### config.mk
export PLATFORM = asap7
export DESIGN_NAME = fetch_control
export DESIGN_NICKNAME = d
export VERILOG_FILES = /design/src/rtl/fetch_control.sv
export SDC_FILE = /design/constraint.sdc
export NUM_CORES = 1
export LEC_CHECK = 0
export ABC_CLOCK_PERIOD_IN_PS = 290
export BUFFER_PORTS_ARGS = -buffer_cell BUFx2_ASAP7_75t_R
export CAP_MARGIN = 25
export CORE_ASPECT_RATIO = 0.75
export CORE_MARGIN = 1
export CORE_UTILIZATION = 40
export CORNER = TC
export DETAILED_ROUTE_END_ITERATION = 8
export GPL_ROUTABILITY_DRIVEN = 0
export GPL_TIMING_DRIVEN = 0
export PLACE_DENSITY = 0.65
export SLEW_MARGIN = 25
export SYNTH_ARGS = -nofsm -noshare
export SYNTH_HDL_FRONTEND = slang
export SYNTH_SLANG_ARGS = --single-unit
### constraint.sdc
# times in ps, capacitances in fF
create_clock -name clk -period 290 [get_ports clk]
set_input_delay 14.5 -clock clk [delete_from_list [all_inputs] [get_ports clk]]
set_output_delay 14.5 -clock clk [all_outputs]
set_load 1 [all_outputs]
### src/rtl/fetch_control.sv
// Fetch-stage sequencer: owns the PC, drives the instruction ROM address and feeds
// a 2-entry {pc, instr} queue toward decode; handles backend redirects and end-of-trace halt.
module fetch_control #(
    parameter int unsigned ADDR_WIDTH  = 12,
    parameter int unsigned INSTR_WIDTH = 32,
    parameter int unsigned TRACE_BYTES = 48
) (
    input  logic                   clk,
    input  logic                   reset,
    output logic [ADDR_WIDTH-1:0]  rom_addr,
    input  logic [INSTR_WIDTH-1:0] rom_data,
    input  logic                   redirect_valid,
    input  logic [ADDR_WIDTH-1:0]  redirect_pc,
    output logic                   out_valid,
    input  logic                   out_ready,
    output logic [ADDR_WIDTH-1:0]  out_pc,
    output logic [INSTR_WIDTH-1:0] out_instr,
    output logic                   halted
);

    typedef enum logic [0:0] {StFetch, StHalt} state_e;

    // One extra bit so a limit of exactly 2^ADDR_WIDTH is representable.
    localparam logic [ADDR_WIDTH:0] TraceLimit = TRACE_BYTES[ADDR_WIDTH:0];

    state_e                 state_q, state_d;
    logic [ADDR_WIDTH-1:0]  pc_q, pc_d;
    logic                   head_q, head_d;
    logic                   tail_q, tail_d;
    logic [1:0]             count_q, count_d;

    logic [ADDR_WIDTH-1:0]  q_pc_q    [2];
    logic [INSTR_WIDTH-1:0] q_instr_q [2];

    logic end_cond;
    logic pop;
    logic push;

    assign end_cond = (rom_data == '0) || ({1'b0, pc_q} >= TraceLimit);
    assign pop      = out_valid && out_ready;
    assign push     = (state_q == StFetch) && !redirect_valid && !end_cond &&
                      ((count_q < 2'd2) || pop);

    always_comb begin
        state_d = state_q;
        pc_d    = pc_q;
        head_d  = head_q;
        tail_d  = tail_q;
        count_d = count_q;
        if (redirect_valid) begin
            // Flush wins over any same-cycle pop or push.
            state_d = StFetch;
            pc_d    = {redirect_pc[ADDR_WIDTH-1:2], 2'b00};
            head_d  = 1'b0;
            tail_d  = 1'b0;
            count_d = 2'd0;
        end else begin
            if ((state_q == StFetch) && end_cond) begin
                state_d = StHalt;
            end
            if (push) begin
                tail_d = tail_q + 1'b1;
                pc_d   = pc_q + ADDR_WIDTH'(4);
            end
            if (pop) begin
                head_d = head_q + 1'b1;
            end
            case ({push, pop})
                2'b10:   count_d = count_q + 2'd1;
                2'b01:   count_d = count_q - 2'd1;
                default: count_d = count_q;
            endcase
        end
    end

    always_ff @(posedge clk) begin
        if (reset) begin
            state_q <= StFetch;
            pc_q    <= '0;
            head_q  <= 1'b0;
            tail_q  <= 1'b0;
            count_q <= 2'd0;
        end else begin
            state_q <= state_d;
            pc_q    <= pc_d;
            head_q  <= head_d;
            tail_q  <= tail_d;
            count_q <= count_d;
        end
    end

    // Payload storage needs no reset; outputs are masked while the queue is empty.
    always_ff @(posedge clk) begin
        if (push && !reset) begin
            q_pc_q[tail_q]    <= pc_q;
            q_instr_q[tail_q] <= rom_data;
        end
    end

    assign rom_addr  = pc_q;
    assign out_valid = (count_q != 2'd0);
    assign out_pc    = out_valid ? q_pc_q[head_q] : '0;
    assign out_instr = out_valid ? q_instr_q[head_q] : '0;
    assign halted    = (state_q == StHalt);

endmodule

* Word-level counts from Yosys, hierarchy flattened
Memory sizes are Yosys's and may differ from the RTL's. A register that Yosys moved wholly into a read port is not among the register bits.
Index checks and enable logic that the tools add are counted.
** Word-level totals
- Word-level logic and storage cells :: 45
- Input port bits :: 48
- Memories kept :: 2
- Flip-flop bits (word level) :: 17
- Output and inout bits :: 58
- Memory bits (writable) :: 88
** Memory list
- q_instr_q :: depth 2, width 32, read ports 1, clocked after memory_dff 1, wr ports 1, line 33 : logic [INSTR_WIDTH-1:0] q_instr_q [2];
- q_pc_q :: depth 2, width 12, read ports 1, clocked after memory_dff 1, wr ports 1, line 32 : logic [ADDR_WIDTH-1:0] q_pc_q [2];
** Operators by class
- $add $sub $neg :: 5
- Eq/ne operators :: 2
- Reduce and logical (&&, ||, !) cells :: 16
- Bitwise gates (word level) :: 1
- Multiplexer cells :: 11
- Order comparisons :: 2
** Operator list (number)
- $mux 12 :: 3
- $logic_not 32->1 :: 1
- $mux 32 :: 1
- $add 12x3->12 const B :: 1
- $ge 12x6->1 const B :: 1
- $logic_and 1x1->1 :: 6
- $mux 1 :: 6
- $reduce_bool 2->1 :: 3
- $pmux 2 s2 :: 1
- $logic_not 1->1 :: 3
- $add 1x1->1 const B :: 2
- $add 2x1->2 const B :: 1
- $eq 2x1->1 const B :: 1
- $eq 2x2->1 const B :: 1
- $logic_or 1x1->1 :: 2
- $lt 2x2->1 const B :: 1
- $reduce_or 2->1 :: 1
- $sub 2x1->2 const B :: 1
- $not 1->1 :: 1

* Depth between registers and ports, before layout
Gate-level depths: netlist of run 1.
- Word-level depth :: 8
- Depth in mapped cells :: 7
- Depth with buffers taken out :: 5

* Least setup slack after synthesis of run 1
No wires, ideal clock.
- Path kind :: reg-to-reg
- From :: register pc_q[8] (netlist: rom_addr[8])
- To :: memory q_instr_q[1][14]
- Setup time :: 17.4 ps
- Clock period less this slack :: 267.1 ps
- Path buffers :: 2
- Cell stages (with the launch flop) :: 8
- Setup slack :: 22.9 ps
- Data arrival time :: 249.7 ps
- Cells stage by stage :: DFFHQNx1 > AND3x1 > OA211x2 > NAND2x1 > BUFx2 > BUFx2 > OR4x1 > OA21x2
** Between the ends
- Cells in the longest elaborated chain, start to end :: 8
** Ends and longest elaborated chain
- start: declaration :: line 27 : logic [ADDR_WIDTH-1:0] pc_q, pc_d;
- start signal: assignment :: line 85 : pc_q <= pc_d;
- $ge 12x6->1 :: line 39 : assign end_cond = (rom_data == '0) || ({1'b0, pc_q} >= TraceLimit);
- $logic_or 1x1->1 :: line 39
- $logic_not 1->1 :: line 41 : assign push = (state_q == StFetch) && !redirect_valid && !end_cond &&
- $logic_and 1x1->1 (2 in series) :: line 41
- $logic_and 1x1->1 :: line 94 : if (push && !reset) begin
- $mux 1 :: line 94
- $mux 1 (not written as such) :: line 96 : q_instr_q[tail_q] <= rom_data;
- end: declaration :: line 33
No other way between the ends.

* Final worst setup path of run 1
- From :: register pc_q[9] (netlist: rom_addr[9])
- To :: memory q_instr_q[1][26]
Same word-level chain as after synthesis.

==> results_dict.tcl, run 1 <==
set metrics [dict create \
    vias 5720 \
    crit_path_max_fanout 10 \
    post-route-util 0.4968 \
    synth.avg_cell_area_um2 0.1233 \
    dp_hpwl_um 1241 \
    clk_pin_slew_ps 28 \
    slowest_stage "DFFHQNx1" \
    clock-sinks 100 \
    drive_above_1_share 0.5007 \
    io_buffers 99 \
    dp.cells 755 \
    vdd_drop_max_mv 3.997 \
    cts_max_level 3 \
    critical_path_buf_inv_count 1 \
    fill_cells 926 \
    core_um2 172.7 \
    finalNonFillerCells 821 \
    synth_async_sr_flop_share 0 \
    grt_max_degree 15 \
    final_common_cell "BUFx2" \
    path_delay_family "simple AND/OR/NAND/NOR gates" \
    tightest_slew_ps 76.20 \
    cp-end-kind "flop" \
    cts-root-buf "BUFx4" \
    clock_latency_ps 66 \
    rows 42 \
    synth_cell_type_count 22 \
    dr.pass1.iters 4 \
    grt_pass1_vias 5375 \
    cts_made_buffers 9 \
    rsz0062_at_grt "no" \
    ys_seq_elements 100 \
    crit_chain "AND4x1, OA211x2, AND2x4, AND4x2, BUFx6f, OA21x2" \
    synth_cells 569 \
    die_h_um 13.47 \
    slew_headroom 0.7619 \
    startpoint_type "flop" \
    fmax_mhz 3559 \
    layout_common_cells "BUFx2, DFFHQNx1, INVx1" \
    viasPerCell 6.967 \
    fin_crit_ps 280.9 \
    gr-usage-all-layers 0.08895 \
    dieArea_um2 232.9 \
    ys_seq_area_frac 0.4156 \
    start_util 0.4063 \
    nNetsFinal 781 \
    antennaDiodeCount 0 \
    cp.required_ps 344 \
    status "finished clean" \
    ioPinCount 106 \
    path_class "reg2reg" \
    yosysWarnings 1 \
    slew_viol_final 0 \
    syn_to_final_growth_pct 22.28 \
    hold_path_class "in2reg" \
    synthFlopType "DFFHQNx1" \
    wl_per_cell_um 2.050 \
    ant_nets 0 \
    finalHoldViolations 0 \
    wl_um 1683 \
    gr-total-overflow 0 \
    clock_path_buffers 2 \
    rrSetupSlack_ps 9 \
    drc 0 \
    power.leakage_nw 83.16 \
    cp_slowest_stage_delay_ps 59 \
    grt_pass1_wl_um 2653 \
    tritoncts "done" \
    cp.arrival_ps 335 \
    finalClockSkew_ps 4.271 \
    initialDrtViolationCount 108 \
    setup_viol 0 \
    p_per_area_mw_per_mm2 12980 \
    die_w_um 17.29 \
    maxCapViolCount 0 \
    syn_area_um2 70.16 \
    period_share 0.9688 \
]
==> flip-flops by register name, indices dropped and copies added (netlist names), named ones only <==
name and flops:
count_q 2, halted 1, head_q 1, q_instr_q 64, q_pc_q 20, rom_addr 10
tail_q 1
==> metal layers <==
| metal | share of wire | up-vias | global-route usage | wire (µm) |
|---|---|---|---|---|
| M6 | 0 | 0 | 0 | 0 |
| M7 | 0 | - | 0 | 0 |
| M4 | 0.10 | 63 | 0.02784 | 168 |
| M3 | 0.42 | 367 | 0.1575 | 715 |
| M1 | - | 2267 | - | - |
| M5 | 0.029 | 0 | 0.02114 | 48 |
| M2 | 0.45 | 3023 | 0.2291 | 751 |
==> timing repair <==
item	4_1_cts	5_1_grt
endpoints found under the setup margin	49	79
pin swaps	1	0
hold buffers	47	1
gates resized for setup	9	4
endpoints found under the hold margin	79	1
setup buffers	1	3
==> metrics by stage <==
step	worst slack (ps)	power [W]	TNS [ps]	area, µm²	hold WS [ps]
5_1_grt	1.045	0.001147	0	85.79	0.05482
3_5_place_dp	-9.788	0.0008882	-86.33	79.96	50.37
2_1_floorplan	22.89	0.0008393	0	70.29	33.18
6_report	9.051	0.001113	0	85.79	2.663
3_3_place_gp	-6.897	0.0008846	-59.71	79.96	50.13
4_1_cts	0.5034	0.001116	0	85.38	0.5958
==> final timing paths <==
check,start,cells after the start,endpoint
max,rom_addr[9],6,q_instr_q[1][26]
min,redirect_pc[5],4,rom_addr[5]
max reg2reg,rom_addr[9],6,q_instr_q[1][26]
min reg2reg,q_pc_q[1][11],1,q_pc_q[1][11]
==> power by group <==
| part | internal [W] | switching [W] |
|---|---|---|
| Clock | 0.0000990 | 0.000130 |
| Combinational | 0.000157 | 0.000110 |
| Sequential | 0.000563 | 0.0000544 |
==> kinds of logic after synthesis <==
group	Yosys count	synth area share
other	1	0.0006234
AND/OR/NAND/NOR	181	0.2446
AO/OA/AOI/OAI	142	0.2188
flip-flops	100	0.4156
buffers and inverters	145	0.1203
==> worst min-delay path: stages <==
cell	delay (ps)
BUFx2	15
BUFx2	17
AO32x1	18
OA21x2	22
==> synthesized netlist by cell type (4+ instances only) <==
master | instances | share of area
BUFx2 | 44 | 0.046
AND2x2 | 9 | 0.011
NAND2x1 | 49 | 0.061
OA211x2 | 47 | 0.078
BUFx6f | 8 | 0.017
NOR2x1 | 19 | 0.024
OR3x1 | 4 | 0.0050
DFFHQNx1 | 100 | 0.42
AO21x1 | 4 | 0.0050
AND3x1 | 7 | 0.0087
OA21x2 | 83 | 0.12
INVx1 | 93 | 0.058
OR2x2 | 6 | 0.0075
OR4x1 | 81 | 0.12
==> area by class of cell <==
| class | count | area [µm²] | share of cell area |
|---|---|---|---|
| multi-input combinational | 323 | 32.69 | 0.3810 |
| sequential | 100 | 29.17 | 0.3401 |
| timing repair buffer | 151 | 11.07 | 0.1290 |
| buffer | 51 | 4.505 | 0.05252 |
| inverter | 93 | 4.068 | 0.04742 |
| tap | 84 | 2.449 | 0.02855 |
| clock buffer | 15 | 1.662 | 0.01937 |
| tie | 4 | 0.1750 | 0.002039 |
Power figures use the tool's default switching activity.
==> run 2, diff against run 1 <==
--- a/config.mk
+++ b/config.mk
@@ -10,12 +10,13 @@
 export CAP_MARGIN = 25
 export CORE_ASPECT_RATIO = 0.75
 export CORE_MARGIN = 1
-export CORE_UTILIZATION = 40
+export CORE_UTILIZATION = 56
 export CORNER = TC
 export DETAILED_ROUTE_END_ITERATION = 8
 export GPL_ROUTABILITY_DRIVEN = 0
 export GPL_TIMING_DRIVEN = 0
-export PLACE_DENSITY = 0.65
+export PLACE_DENSITY = 0.85
+export REMOVE_ABC_BUFFERS = 1
 export SLEW_MARGIN = 25
 export SYNTH_ARGS = -nofsm -noshare
 export SYNTH_HDL_FRONTEND = slang
==> run 2 against run 1 <==
Net effect: die area down 25%; critical path depth increased by 2; register-to-register slack lost 5 ps; critical endpoint is now q_instr_q[1][7]; largest power group unchanged; sequential power hardly changed; clock power is 4% lower; wire length rose by 1.3%.
==> results_dict.tcl, run 2 (synthesis results as in run 1) <==
set metrics [dict create \
    die_h_um 11.69 \
    gr-usage-all-layers 0.1150 \
    gr-max-usage-layer "M2" \
    slew_headroom 0.5563 \
    dr.pass1.iters 4 \
    core_um2 121.5 \
    drive_above_1_share 0.4903 \
    ant_nets 0 \
    finalNonFillerCells 790 \
    viasPerCell 7.514 \
    wl_per_cell_um 2.158 \
    power.leakage_nw 85.20 \
    crit_path_max_fanout 12 \
    use_m2 0.2700 \
    internal-power_w 0.0008119 \
    grt_pass1_vias 5468 \
    crit_chain "AND3x1, OA211x2, NAND2x2, BUFx6f, BUFx6f, BUFx6f, OR4x1, OA21x2" \
    grtUsagem3 0.2250 \
    fill_cells 565 \
    power_switching_w 0.0002980 \
    grt_pass1_wl_um 2647 \
    start_util 0.5777 \
    dieArea_um2 174.5 \
    clock_path_buffers 2 \
    tightest_slew_ps 142.0 \
    slowest_stage "DFFHQNx1" \
    power_frac_seq 0.557 \
    fin_hold_ws_ps 2.766 \
    netSwitchingFraction 0.2685 \
    rsz0062_at_grt "no" \
    finalClockSkew_ps 4.858 \
    cts_max_level 3 \
    slew_viol_final 0 \
    initialDrtViolationCount 227 \
    cp.required_ps 354 \
    layout_common_cells "BUFx2, DFFHQNx1, INVx1" \
    clk_pin_slew_ps 28 \
    final_area_um2 85.63 \
    p_per_area_mw_per_mm2 12960 \
    vias 5936 \
    dp.cells 710 \
    hold_path_class "in2reg" \
    largest-register "q_instr_q" \
    die_w_um 14.92 \
    cp.arrival_ps 349 \
    finalHoldViolations 0 \
    fin_crit_ps 285.7 \
    fmax_mhz 3500 \
    power_w 0.001110 \
    setup_viol 0 \
    wl_um 1705 \
    cp_slowest_stage_delay_ps 68 \
    post-route-util 0.7050 \
    grt_max_degree 37 \
    io_buffers 99 \
    power_frac_clock 0.197 \
    cts_made_buffers 9 \
    vdd_drop_max_mv 3.837 \
    path_class "reg2reg" \
    cts-root-buf "BUFx4" \
    clock_latency_ps 67 \
    maxCapViolCount 0 \
    tritoncts "done" \
    ioPinCount 106 \
    gr-total-overflow 0 \
    clock-sinks 100 \
    multi_input_area_um2 33.39 \
    pwr-share-comb 0.246 \
    startpoint_type "flop" \
    largest_reg_flops 64 \
    antennaDiodeCount 0 \
    ff_latch_area_um2 29.20 \
    worst_path_most_repeated_cell "BUFx6f" \
    drc 0 \
    placed_cell_area_um2 78.62 \
    nNetsFinal 764 \
    period_share 0.9852 \
    status "finished clean" \
    m4_usage 0.03979 \
    syn_to_final_growth_pct 22.05 \
    final_common_cell "BUFx2" \
    rows 35 \
    cp-end-kind "flop" \
    dp_hpwl_um 1051 \
]
[run 2: final timing paths]
check        depth (start not counted)  slack (ps)      startpoint         endpoint
min reg2reg                          1          55   q_pc_q[1][10]    q_pc_q[1][10]
min                                  3           3  redirect_pc[3]      rom_addr[3]
max                                  8           4     rom_addr[8]  q_instr_q[1][7]
max reg2reg                          8           4     rom_addr[8]  q_instr_q[1][7]
[run 2: final cells by class]
cell class / instances / area share
Clock inverter: 1 / 0.0008514
Tie cell: 4 / 0.002043
Inverter: 93 / 0.04751
Clock buffer: 14 / 0.01703
Sequential cell: 100 / 0.3411
Tap cell: 70 / 0.02384
Timing Repair Buffer: 179 / 0.1778
Multi-Input combinational cell: 329 / 0.3899
[run 2: power groups by stage]
stage / sequential [W] / combinational, W / clock (W)
after floorplan: 0.000631 / 0.000201 / 0
after global placement: 0.000635 / 0.000238 / 0
after detailed placement: 0.000637 / 0.000251 / 0
after CTS: 0.000618 / 0.000265 / 0.000217
after global routing: 0.000624 / 0.000286 / 0.000229
final: 0.000619 / 0.000273 / 0.000219
[run 2: per-layer routing]
metal  part of all wire  wire length [µm]
M7                    0                 0
M6               0.0018                 3
M5                0.032                54
M4                 0.13               225
M3                 0.48               812
M2                 0.36               609
[run 2: through the flow]
step / setup WS, ps / TNS (ps)
finish: 4.286 / 0
global route: 0.1192 / 0
CTS: 0.9598 / 0
detailed placement: -57.21 / -4273
global placement: -192.8 / -20880
floorplan: -119.1 / -12319
[run 2: repair_timing]
action / 4_1_cts / 5_1_grt
hold buffers: 47 / 0
setup buffers: 4 / 8
setup endpoints to repair: 126 / 79
gates resized for setup: 5 / 5
hold endpoints to repair: 79 / 0
pin swaps: 3 / 1
cloned: 2 / 4
[run 2: worst max-delay path, delay by kind of cell, from the launching register on]
family,cells,cell delay [ps]
buffers and inverters,3,66
AND/OR/NAND/NOR,3,87
flip-flops,1,68
AO/OA/AOI/OAI,2,57
==> run 3, diff against run 2 <==
--- a/config.mk
+++ b/config.mk
@@ -5,15 +5,15 @@
 export SDC_FILE = /design/constraint.sdc
 export NUM_CORES = 1
 export LEC_CHECK = 0
+export ABC_AREA = 1
 export ABC_CLOCK_PERIOD_IN_PS = 290
 export BUFFER_PORTS_ARGS = -buffer_cell BUFx2_ASAP7_75t_R
 export CAP_MARGIN = 25
 export CORE_ASPECT_RATIO = 0.75
 export CORE_MARGIN = 1
-export CORE_UTILIZATION = 56
+export CORE_UTILIZATION = 57
 export CORNER = TC
 export DETAILED_ROUTE_END_ITERATION = 8
-export GPL_ROUTABILITY_DRIVEN = 0
 export GPL_TIMING_DRIVEN = 0
 export PLACE_DENSITY = 0.85
 export REMOVE_ABC_BUFFERS = 1
==> run 3 against run 2 <==
Net effect: the run now ends with negative setup slack unresolved; critical path depth grew 3; clock power grew 34%; core utilization grew 7.9 points; synthesized cell count grew 8.4%; non-clock buffer count grew 65; synthesized area grew 7.4%; worst hold slack gained 0.062 ps; wire length grew 7.7%; sequential power shrank 4.5%; critical endpoint is now q_instr_q[1][0]; largest power group unchanged.
==> results_dict.tcl, run 3 <==
set metrics [dict create \
    syn_to_final_growth_pct 33.82 \
    vdd_drop_max_mv 3.615 \
    core_um2 128.6 \
    clk_pin_slew_ps 31 \
    grt_pass1_wl_um 2860 \
    path_delay_family "simple AND/OR/NAND/NOR gates" \
    final.setup.tns_ps -984.8 \
    initialDrtViolationCount 130 \
    setup_viol 87 \
    rows 36 \
    io_buffers 99 \
    finalClockSkew_ps 4.778 \
    yosys.area.top_type "DFFHQNx1" \
    reg2regPathDepth 11 \
    internal-power_w 0.0008401 \
    dr.pass1.iters 4 \
    slowest_stage "DFFHQNx1" \
    synth_async_sr_flop_share 0 \
    clock_path_buffers 2 \
    period_share 1.070 \
    wl_m4_um 235 \
    syn_area_um2 75.36 \
    rsz0062_at_grt "yes" \
    drive_above_1_share 0.4143 \
    nNetsFinal 895 \
    dr_wl_m3_um 936 \
    path_depth 11 \
    layout_common_cells "BUFx2, OAI21x1, INVx1" \
    die_w_um 15.28 \
    ant_nets 0 \
    startpoint_type "flop" \
    yosysWarnings 1 \
    cp.arrival_ps 364 \
    hp-start "rom_data[23]" \
    violations "negative setup slack" \
    synth_cells 617 \
    netSwitchingFraction 0.3135 \
    vias 6259 \
    drc 0 \
    r2r-start "rom_addr[5]" \
    crit_chain "INVx3, NAND2x1, AND4x1, OAI21x1, NOR2x2, NAND2x2, BUFx6f, NOR2x2, BUFx6f, INVx8, OAI21x1" \
    viasPerCell 6.774 \
    final_common_cell "BUFx2" \
    grt_pass1_vias 6067 \
    ys_seq_elements 100 \
    dp_hpwl_um 1042 \
    synth_cell_type_count 27 \
    largest-register "q_instr_q" \
    cts_max_level 3 \
    wl_um 1837 \
    wl_per_cell_um 1.988 \
    synth_top_area_frac 0.3869 \
    synthFlopType "DFFHQNx1" \
    antennaDiodeCount 0 \
    place_ws_ps -150.9 \
    status "complete, but fails checks" \
    power_frac_clock 0.240 \
    place_congestion 0.5325 \
    tritoncts "done" \
    maxCapViolCount 0 \
    power.leakage_nw 103.8 \
    power_frac_seq 0.483 \
    largest_reg_flops 64 \
    gr-usage-all-layers 0.1254 \
    clock-sinks 100 \
    setup_ws_ps -20.23 \
    critical_path_buf_inv_count 4 \
    synth.avg_cell_area_um2 0.1221 \
    grt_max_degree 33 \
    holdPathStages 5 \
    finalHoldViolations 0 \
    path_class "reg2reg" \
    hold_path_class "in2reg" \
    fin_crit_ps 310.2 \
    m2Wirelength_um 586 \
    top_layer_used "M5" \
    crit_path_max_fanout 5 \
    tightest_slew_ps 88.43 \
    ioPinCount 106 \
    pwr-share-comb 0.277 \
    gr-total-overflow 0 \
    synthTopCellsByArea "DFFHQNx1, OAI21x1, NAND2x1, INVx1, OA211x2" \
    cts_made_buffers 9 \
    clock_latency_ps 67 \
    startpoint "rom_addr[5]" \
    slew_viol_final 0 \
    dieArea_um2 182.7 \
    ys_seq_area_frac 0.3869 \
    slew_headroom 0.7237 \
    p_per_area_mw_per_mm2 12140 \
    power_switching_w 0.0003837 \
    cp.required_ps 344 \
    power_w 0.001224 \
    cts-root-buf "BUFx4" \
    die_h_um 11.96 \
    cp_slowest_stage_delay_ps 66 \
    start_util 0.5861 \
    cp-end-kind "flop" \
    yosysMostFrequentCell "OAI21x1" \
    yosys-top-cells-count "OAI21x1, INVx1, DFFHQNx1" \
    fmax_mhz 3223 \
]
run 3: cell count changes after synthesis, sizes merged, moves of 9 or more:
| cell | delta |
|---|---|
| OR4 | -83 |
| OAI21 | +148 |
| NAND2 | +23 |
| NOR2 | +24 |
| BUF | -10 |
| INV | +40 |
| AOI21 | +9 |
| OA21 | -77 |
run 3: repair_timing:
item                                    CTS  global route
setup buffers                            27             5
resized for setup                        72             9
hold buffers                             99             2
hold endpoints to repair                 74             2
endpoints found under the setup margin  137           122
pin swaps                                 8            11
cloned                                   16             1
run 3: cell families (layout without fill, tap and decap cells):
kind of cell | Yosys count | after routing | share of synthesized area
XOR/XNOR | 1 | 1 | 0.002128
AO/OA/AOI/OAI | 216 | 216 | 0.3320
AND/OR/NAND/NOR | 124 | 124 | 0.1492
buffers and inverters | 175 | 407 | 0.1292
other | 1 | 4 | 0.0005804
flip-flops | 100 | 100 | 0.3869
run 3: metal layers:
| metal | global-route usage | vias up |
|---|---|---|
| M7 | 0 | - |
| M1 | - | 2399 |
| M3 | 0.2774 | 424 |
| M2 | 0.2592 | 3354 |
| M5 | 0.03430 | 0 |
| M6 | 0 | 0 |
| M4 | 0.03675 | 82 |
run 3: cell type report:
| type | count | area, µm² |
|---|---|---|
| Clock buffer | 12 | 1.997 |
| Clock inverter | 4 | 0.5832 |
| Fill cell | 529 | 27.75 |
| Inverter | 133 | 6.197 |
| Multi-Input combinational cell | 341 | 37.24 |
| Sequential cell | 100 | 29.22 |
| Tap cell | 72 | 2.100 |
| Tie cell | 4 | 0.1750 |
| Timing Repair Buffer | 244 | 21.49 |
| Timing Repair inverter | 14 | 1.852 |
run 3: power groups by stage:
stage               logic [W]  registers [W]  clock network (W)
CTS                  0.000332       0.000590           0.000293
global placement     0.000270       0.000609                  0
floorplan            0.000233       0.000606                  0
finish               0.000339       0.000591           0.000293
detailed placement   0.000287       0.000609                  0
global route         0.000357       0.000596           0.000305
run 3: per-stage QoR:
stage / hold slack [ps] / cells / utilization / instance area [µm²]
2_1_floorplan: 9.209 / 578 / - / 71.73
3_3_place_gp: 39.64 / 749 / 0.6303 / 81.05
3_5_place_dp: 40.70 / 759 / 0.6511 / 83.73
4_1_cts: 0.1865 / 916 / 0.7768 / 99.89
5_1_grt: 0.1336 / 924 / 0.7842 / 100.9
6_report: 2.828 / 924 / 0.7842 / 100.9
run 3: final timing paths:
| kind | endpoint | slack [ps] |
|---|---|---|
| setup / recovery | q_instr_q[1][0] | -20 |
| hold / removal | q_instr_q[0][23] | 3 |
| setup reg to reg | q_instr_q[1][0] | -20 |
| hold reg to reg | q_pc_q[1][10] | 56 |
run 3: worst register-to-register path: stages, from the launching register on:
cell and delay, ps:
DFFHQNx1 66, INVx3 14, NAND2x1 14, AND4x1 38
OAI21x1 22, NOR2x2 19, NAND2x2 18, BUFx6f 24
NOR2x2 21, BUFx6f 31, INVx8 12, OAI21x1 19
